## src/rtl/dqpsk_pkg.sv

```systemverilog
// Shared types and helpers for the DQPSK differential decoder.
// Quadrant numbering follows the receive slicer's sign convention (1 = negative).
package dqpsk_pkg;

  typedef enum logic [1:0] {
    IDLE    = 2'd0,
    HUNT    = 2'd1,
    PAYLOAD = 2'd2
  } state_t;

  localparam logic [1:0] QUAD_0 = 2'd0;
  localparam logic [1:0] QUAD_1 = 2'd1;
  localparam logic [1:0] QUAD_2 = 2'd2;
  localparam logic [1:0] QUAD_3 = 2'd3;

  function automatic logic [1:0] quadrant(input logic i_neg, input logic q_neg);
    logic [1:0] quad;
    case ({i_neg, q_neg})
      2'b00:   quad = QUAD_0;
      2'b10:   quad = QUAD_1;
      2'b11:   quad = QUAD_2;
      default: quad = QUAD_3;
    endcase
    return quad;
  endfunction

  function automatic logic [1:0] gray_demap(input logic [1:0] delta);
    logic [1:0] dibit;
    case (delta)
      2'd0:    dibit = 2'b00;
      2'd1:    dibit = 2'b01;
      2'd2:    dibit = 2'b11;
      default: dibit = 2'b10;
    endcase
    return dibit;
  endfunction

endpackage

```

## src/rtl/dqpsk_phase_diff.sv

```systemverilog
// Phase-difference stage: remembers the previous quadrant and presents the
// quadrant step and its Gray dibit combinationally for the current symbol.
module dqpsk_phase_diff
  import dqpsk_pkg::*;
(
  input  logic       clk_i,
  input  logic       rst_i,
  input  logic       i_sign_i,
  input  logic       q_sign_i,
  input  logic       load_i,
  output logic [1:0] delta_o,
  output logic [1:0] dibit_o
);

  logic [1:0] quad;
  logic [1:0] prev_q;
  logic [1:0] prev_d;

  always_comb begin
    quad    = quadrant(i_sign_i, q_sign_i);
    // 2-bit subtraction gives the mod-4 phase step for free
    delta_o = quad - prev_q;
    dibit_o = gray_demap(delta_o);
    prev_d  = load_i ? quad : prev_q;
  end

  always_ff @(posedge clk_i or posedge rst_i) begin
    if (rst_i) begin
      prev_q <= QUAD_0;
    end else begin
      prev_q <= prev_d;
    end
  end

endmodule

```

## src/rtl/dqpsk_diff_decoder.sv

```systemverilog
// DQPSK differential decoder: hunts for a zero-phase-change preamble, then
// emits fixed-length frames of Gray-demapped dibits, aborting on starvation.
module dqpsk_diff_decoder
  import dqpsk_pkg::*;
#(
  parameter int SYNC_LEN   = 8,
  parameter int FRAME_SYMS = 64,
  parameter int MAX_GAP    = 16
) (
  input  logic       clk_in,
  input  logic       rst,
  input  logic       sym_i_sign,
  input  logic       sym_q_sign,
  input  logic       sym_valid,
  output logic [1:0] data_par,
  output logic       dibit_valid,
  output logic       frame_start,
  output logic       frame_end,
  output logic       sync_lock,
  output logic       err_flag
);

  localparam int SW = $clog2(SYNC_LEN + 1);
  localparam int PW = $clog2(FRAME_SYMS + 1);
  localparam int GW = $clog2(MAX_GAP + 1);

  // Terminal-minus-one compares let each counter stop exactly at its limit
  localparam logic [SW-1:0] SYNC_PRE = SW'(SYNC_LEN - 2);
  localparam logic [PW-1:0] PAY_LAST = PW'(FRAME_SYMS - 1);
  localparam logic [GW-1:0] GAP_PRE  = GW'(MAX_GAP - 1);

  state_t          state_q, state_d;
  logic [SW-1:0]   sync_cnt_q, sync_cnt_d;
  logic [PW-1:0]   pay_cnt_q, pay_cnt_d;
  logic [GW-1:0]   gap_cnt_q, gap_cnt_d;
  logic [1:0]      data_q, data_d;
  logic            dv_q, dv_d;
  logic            fs_q, fs_d;
  logic            fe_q, fe_d;
  logic            lock_q, lock_d;
  logic            err_q, err_d;
  logic            timeout;
  logic [1:0]      delta;
  logic [1:0]      dibit;

  dqpsk_phase_diff u_phase_diff (
    .clk_i    (clk_in),
    .rst_i    (rst),
    .i_sign_i (sym_i_sign),
    .q_sign_i (sym_q_sign),
    .load_i   (sym_valid),
    .delta_o  (delta),
    .dibit_o  (dibit)
  );

  always_ff @(posedge clk_in or posedge rst) begin
    if (rst) begin
      state_q    <= IDLE;
      sync_cnt_q <= '0;
      pay_cnt_q  <= '0;
      gap_cnt_q  <= '0;
      data_q     <= 2'b00;
      dv_q       <= 1'b0;
      fs_q       <= 1'b0;
      fe_q       <= 1'b0;
      lock_q     <= 1'b0;
      err_q      <= 1'b0;
    end else begin
      state_q    <= state_d;
      sync_cnt_q <= sync_cnt_d;
      pay_cnt_q  <= pay_cnt_d;
      gap_cnt_q  <= gap_cnt_d;
      data_q     <= data_d;
      dv_q       <= dv_d;
      fs_q       <= fs_d;
      fe_q       <= fe_d;
      lock_q     <= lock_d;
      err_q      <= err_d;
    end
  end

  always_comb begin
    state_d    = state_q;
    sync_cnt_d = sync_cnt_q;
    pay_cnt_d  = pay_cnt_q;
    gap_cnt_d  = gap_cnt_q;
    timeout    = 1'b0;
    case (state_q)
      IDLE: begin
        gap_cnt_d = '0;
        if (sym_valid) begin
          state_d    = HUNT;
          sync_cnt_d = '0;
        end
      end
      HUNT: begin
        gap_cnt_d = '0;
        if (sym_valid) begin
          if (delta == 2'd0) begin
            sync_cnt_d = sync_cnt_q + 1'b1;
            if (sync_cnt_q == SYNC_PRE) begin
              state_d   = PAYLOAD;
              pay_cnt_d = '0;
            end
          end else begin
            sync_cnt_d = '0;
          end
        end
      end
      PAYLOAD: begin
        // A strobe on the would-be timeout cycle takes priority
        if (sym_valid) begin
          gap_cnt_d = '0;
          if (pay_cnt_q == PAY_LAST) begin
            state_d    = HUNT;
            sync_cnt_d = '0;
            pay_cnt_d  = '0;
          end else begin
            pay_cnt_d = pay_cnt_q + 1'b1;
          end
        end else if (gap_cnt_q == GAP_PRE) begin
          state_d   = IDLE;
          timeout   = 1'b1;
          gap_cnt_d = '0;
          pay_cnt_d = '0;
        end else begin
          gap_cnt_d = gap_cnt_q + 1'b1;
        end
      end
      default: state_d = IDLE;
    endcase
  end

  always_comb begin
    data_d = data_q;
    dv_d   = 1'b0;
    fs_d   = 1'b0;
    fe_d   = 1'b0;
    err_d  = timeout;
    lock_d = (state_d == PAYLOAD);
    if ((state_q == PAYLOAD) && sym_valid) begin
      data_d = dibit;
      dv_d   = 1'b1;
      fs_d   = (pay_cnt_q == '0);
      fe_d   = (pay_cnt_q == PAY_LAST);
    end
  end

  assign data_par    = data_q;
  assign dibit_valid = dv_q;
  assign frame_start = fs_q;
  assign frame_end   = fe_q;
  assign sync_lock   = lock_q;
  assign err_flag    = err_q;

endmodule

```

## config.mk

```make
export PLATFORM = ihp-sg13g2
export DESIGN_NAME = dqpsk_diff_decoder
export DESIGN_NICKNAME = d
export VERILOG_FILES = /design/src/rtl/dqpsk_pkg.sv /design/src/rtl/dqpsk_phase_diff.sv /design/src/rtl/dqpsk_diff_decoder.sv
export SDC_FILE = /design/constraint.sdc
export NUM_CORES = 1
export LEC_CHECK = 0
export BUFFER_PORTS_ARGS = -buffer_cell sg13g2_buf_2
export CORE_AREA = 22 22 100 103
export CTS_BUF_LIST = sg13g2_buf_4
export DETAILED_ROUTE_END_ITERATION = 8
export DIE_AREA = 0 0 122 125
export PLACE_DENSITY = 0.74
export SLEW_MARGIN = 20
export SYNTH_ARGS = -nofsm -noshare
export SYNTH_HDL_FRONTEND = slang
export SYNTH_SLANG_ARGS = --single-unit
```

## constraint.sdc

```tcl
create_clock -name clk_in -period 3.16 [get_ports clk_in]
set_clock_uncertainty 0.15 [all_clocks]
set_input_delay 0.316 -clock clk_in [delete_from_list [all_inputs] [get_ports clk_in]]
set_output_delay 0.316 -clock clk_in [all_outputs]
set_load 0.005 [all_outputs]
```

; Word-level counts from Yosys, hierarchy flattened
; Index checks and enable logic that the tools add are counted.
[totals]
input_bits = 5
output_inout_bits = 7
wordCells = 75
reg_bits = 27
[classes]
n_eq_ne = 17
addsub = 4
n_reduce_logical = 11
muxes = 32
[op_table]
columns = operator, count
row1 = two-way mux 7 bit, 6
row2 = two-way mux 4 bit, 5
row3 = one-hot mux 2 bit (3 select lines), 3
row4 = two-way mux 2 bit, 7
row5 = one-hot mux 7 bit (2 select lines), 1
row6 = one-hot mux 4 bit (3 select lines), 1
row7 = "equality test 2 bit, second input constant", 5
row8 = two-way mux 5 bit, 2
row9 = "!= test 2 bit, second input constant", 5
row10 = one-hot mux 5 bit (2 select lines), 1
row11 = AND reduction 5 bit, 2
row12 = "adder 7 x 1 -> 7 bit, second input constant", 1
row13 = "equality test 7 x 6 -> 1 bit, second input constant", 1
row14 = logical NOT 7 bit, 1
row15 = logical NOT 2 bit, 3
row16 = two-way mux 1 bit, 6
row17 = "adder 5 x 1 -> 5 bit, second input constant", 1
row18 = "equality test 5 x 4 -> 1 bit, second input constant", 1
row19 = "adder 4 x 1 -> 4 bit, second input constant", 1
row20 = "equality test 2 x 1 -> 1 bit, second input constant", 2
row21 = "equality test 4 x 3 -> 1 bit, second input constant", 1
row22 = nonzero test 2 bit, 2
row23 = "!= test 3 bit, second input constant", 1
row24 = nonzero test 3 bit, 1
row25 = 4 further kinds, 4

; Logic depth before layout (Yosys ltp)
[depth]
word_depth = 8
mapped_depth = 6
ltp_nobuf = 4

; Hierarchy
; From an unflattened synthesis, not the netlist that was laid out.
[hier_totals]
hier_cells = 142
hier_area_um2 = 2382.2
[by_module_without_submodules]
columns = module, seq_area_each_um2, n_inst, area_per_inst_um2, cells_per_inst
row1 = dqpsk_diff_decoder, 1175.7, 1, 2144.5, 128
row2 = dqpsk_phase_diff, 98.0, 1, 237.7, 14

; Worst setup path before layout
; No wires, ideal clock.
[synth_timing]
kind = input port to flip-flop
startpoint = in sym_i_sign
endpoint = reg pay_cnt_q[1]
required_ps = 2892
path_slack_ps = 1973
path_buffers = 1
setup_ps = 118
t_arrival_ps = 918
path_stages = 5
path_cell_list = xnor2_1 -> mux2_2 -> buf_4 -> a221oi_1 -> nand2b_1
[synth_between]
elab_chain_len = 6
elab_cells_between_ends = 8
classes_between = add/sub: 1 / eq/ne: 3 / mux: 1 / reduce/logical: 3
[synth_lines]
columns = element, line_no
row1 = start: declaration, dqpsk_diff_decoder.sv:12  ; input logic sym_i_sign,
row2 = equality test 2 bit / logical NOT 2 bit (equally long branches), dqpsk_pkg.sv:18  ; case ({i_neg, q_neg})
row3 = one-hot mux 2 bit (3 select lines) (*), dqpsk_pkg.sv:18
row4 = subtractor 2 bit (*), dqpsk_phase_diff.sv:22  ; delta_o = quad - prev_q;
row5 = logical NOT 2 bit (*), dqpsk_diff_decoder.sv:99  ; if (delta == 2'd0) begin
row6 = != test 2 x 1 -> 1 bit (no line) (*), -
row7 = AND reduction 5 bit (no line) (*), -
row8 = end signal: assignment, dqpsk_diff_decoder.sv:71  ; pay_cnt_q <= pay_cnt_d;
row9 = end: declaration, dqpsk_diff_decoder.sv:34  ; logic [PW-1:0] pay_cnt_q, pay_cnt_d;
; Every way passes the cells marked *; elsewhere a longest branch is shown, timed or not.
; A chain may end at the register's enable or synchronous reset.

; Worst setup path in the final report
[layout_timing]
startpoint = reg gap_cnt_q[0]
endpoint = reg pay_cnt_q[5]
[layout_between]
elab_chain_len = 3
[layout_lines]
columns = element, line_no
row1 = start: declaration, dqpsk_diff_decoder.sv:35  ; logic [GW-1:0] gap_cnt_q, gap_cnt_d;
row2 = start signal: assignment, dqpsk_diff_decoder.sv:72  ; gap_cnt_q <= gap_cnt_d;
row3 = equality test 5 x 4 -> 1 bit, dqpsk_diff_decoder.sv:121  ; end else if (gap_cnt_q == GAP_PRE) begin
row4 = != test 3 bit (no line), -
row5 = AND reduction 5 bit (no line), -
; No other way between the ends.

==> results by group <==
Routing
  • DRC: 0
  • Drt wl/cell: between 20 and 25 µm
  • Wl on Metal2: 2490 µm
  • Iter 0 DRT Violations: 73
  • Via density per instance: roughly 7.0
  • WL Metal3: 1630 µm
  • Routed Metal4 length: roughly 170 µm
  • Max Used Layer: Metal4
  • Final ANT Viol Nets: 0
  • DR vias: 1240
  • Pre-antenna DRT Iters: 4
  • Final WL: between 4000 and 5000 µm

Cells and area
  • Sequential cell area: 1270 µm²
  • Layout Utilization: 44.9%
  • N_diodes: 0
  • Area occupied by multi-input gates: 1200 µm²
  • Area delta synth->final: 5.16%
  • Layout cell share with drive strength beyond 1: 11.9%
  • Final std cells w/o fill: 176
  • Net count, final: 181
  • Fillers: around 370

Clock tree
  • Clock-pin transition on the worst setup and hold timing paths: about 0.050 ns
  • Root Driver: buf_4
  • Latest clock arrival within the worst-skew pair: 0.19 ns
  • Bufs on Longest Clock Path: 2
  • # resized after CTS: 0
  • Post-CTS Setup Inserts: 0
  • CTS tree: built
  • CTS Sinks: 26
  • Hold buffer count at CTS: 0
  • Max H-tree Level: 2
  • TritonCTS Buffers: 5

Pwr
  • Leakage power: 223 nW
  • Final Total Pwr: a little over 0.6 mW
  • Peak supply drop: 2.06 mV
  • PD cells: about 220 nW/µm²

Place
  • HPWL Detailed: 3220 µm
  • GP Congestion: 0.453
  • Inst Count DP: 169
  • PortBufs: 11

GRT
  • First-pass GRT wire length: 7080 µm
  • Via count of the first global-routing pass: ~1.2k
  • Total track usage: 4.10%
  • Largest net degree at the start of global routing: 9
  • Overflow after GRT: 0
  • Initial antenna violation count: 0

Setup path
  • Maximum fanout along the worst path: 8
  • Worst path slowest cell: o21ai_1
  • Crit-path max cell delay: 0.37 ns
  • Worst path bufs/invs: 0
  • CP Class: reg2reg
  • R2R setup slack: roughly 1.7 ns
  • R2R depth: 4
  • Crit start category: flip-flop
  • Worst path cell trace: nand4_1, o21ai_1, a221oi_1, or3_1
  • Data required, critical path: 3.09 ns
  • Crit end category: flip-flop
  • FF-to-FF Start: gap_cnt_q[0]
  • Worst Path Arrival: 1.35 ns
  • WP depth: 4
  • CP delay by family, top: compound AO/OA/AOI/OAI gates
  • Reg-to-Reg End: pay_cnt_q[5]

Floorplanning
  • Die area: 15300 µm²
  • Rows: 21
  • Starting Density: 42.7%
  • # Taps: 0
  • I/O pin cnt: 12
  • Core Region: 6170 µm²
  • Die Ht: between 100 and 150 µm
  • Chip width: 122 µm

Timing
  • Slew headroom: 84.8%
  • Tcrit/Tclk final: a little under half
  • Fmax: roughly 700 MHz
  • Setup_tns: 0 ns
  • Final slew viol count: 0
  • Worst hold slack: approximately 0.14 ns
  • Final setup fails: 0
  • Time the worst path needs with I/O delays and setup: 1.42 ns
  • Max-fanout violation count: 0
  • RSZ-0062 raised after global routing: no
  • Worst-Margin Slew: between 0.3 and 0.4 ns
  • Final hold vios: 0

Outcome
  • Run status: finished, final reports clean

Yosys
  • Cells after synthesis: 157
  • Syn_nets: around 160
  • Synth area leaders: dfrbpq_1 48%, nand3_1 4.5%, a221oi_1 3.9%
  • Synth top area share: 48.3%
  • Seq/Total Area, Yosys: between 40% and 50%
  • Seq cells post-synth: 26
  • Mapped Area: 2640 µm²
  • Synth area leader: dfrbpq_1
  • YS warnings: 1
  • Synth unique cells: 31
  • Mean post-synth cell area: 16.8 µm²

Hold path
  • Hold Crit Class: in2reg
  • Min-Delay Path Depth: 2
  • Hold Crit Start: sym_valid
  • End of the worst hold path: err_flag

Job
  • Maxcap violations: 0
==> worst register-to-register path: cells and delay by family, from the launching register on <==
| kind | cells | stage delay (ns) |
|---|---|---|
| AND/OR/NAND/NOR | 2 | 0.36 |
| flip-flops | 1 | 0.25 |
| AO/OA/AOI/OAI | 2 | 0.54 |
==> synth_stat cells <==
cell	count
dfrbpq_1	26
nor2_1	14
nand3_1	13
inv_1	10
a221oi_1	7
nand2b_1	7
nand4_1	7
nor2b_1	7
o21ai_1	7
a21oi_1	6
nand2_1	6
a22oi_1	5
xnor2_1	5
a21o_1	4
buf_2	4
mux2_1	4
nor3_1	4
nor4_1	3
and2_1	2
buf_4	2
buf_8	2
mux2_2	2
nand3b_1	2
and3_1	1
and4_1	1
nand2_2	1
nor2b_2	1
nor4_2	1
or2_1	1
or3_1	1
or4_1	1
==> placed cells by master, fill, tap and decap left out, types with 6 or more instances in the layout <==
master    count
nand2_1       6
nand2b_1      7
o21ai_1       7
inv_1        12
nor2_1       14
nand3_1      13
nor2b_1       7
buf_2        11
a21oi_1       6
nand4_1       7
dfrbpq_1     26
buf_1         9
a221oi_1      7
==> layout make-up <==
class                           count  area share (%)
Sequential cell                    26            45.9
Timing Repair Buffer               20            5.95
Inverter                           10            1.96
Clock inverter                      2           0.392
Clock buffer                        5            2.62
Multi-Input combinational cell    113            43.2
==> metal layers <==
metal | vias to the layer above | track usage, %
Metal3 | 50 | 5.42
Metal5 | - | 0
Metal1 | 626 | -
Metal4 | 0 | 0
Metal2 | 564 | 11.7
==> state kept, by name, summed over array words and instances, names as in the netlist, 2 cells and up <==
| register | cells |
|---|---|
| pay_cnt_q | 7 |
| gap_cnt_q | 5 |
| sync_cnt_q | 4 |
| data_par | 2 |
| u_phase_diff.prev_q | 2 |
==> worst max-delay path by stage <==
stage | slack (ns) | start | end
after floorplan | 1.97 | sym_i_sign | pay_cnt_q[1]
after global placement | 1.65 | sym_valid | frame_start
after detailed placement | 1.59 | sym_valid | pay_cnt_q[5]
after CTS | 1.75 | gap_cnt_q[0] | pay_cnt_q[5]
after global routing | 1.63 | gap_cnt_q[0] | pay_cnt_q[5]
final | 1.74 | gap_cnt_q[0] | pay_cnt_q[5]
==> cell families after synthesis <==
kind of cell	synth area share, %
and+or+nand+nor	26.1
AOI/OAI and AO/OA	12.3
DFF	48.3
buffers and inverters	6.33
muxes	4.26
xor gates and xnor gates	2.75
==> report_power, final <==
group / internal [mW] / switching, mW
Sequential: 0.438 / 0.00690
Combinational: 0.0169 / 0.0247
Clock: 0.0604 / 0.0703
Total: 0.515 / 0.102
==> per-stage QoR <==
stage | setup WS (ns) | instance area, µm²
after global placement | 1.65 | 2690
after global routing | 1.63 | 2770
after CTS | 1.75 | 2770
final | 1.74 | 2770
after floorplan | 1.97 | 2640
after detailed placement | 1.59 | 2690
(Power assumes the default switching activity.)
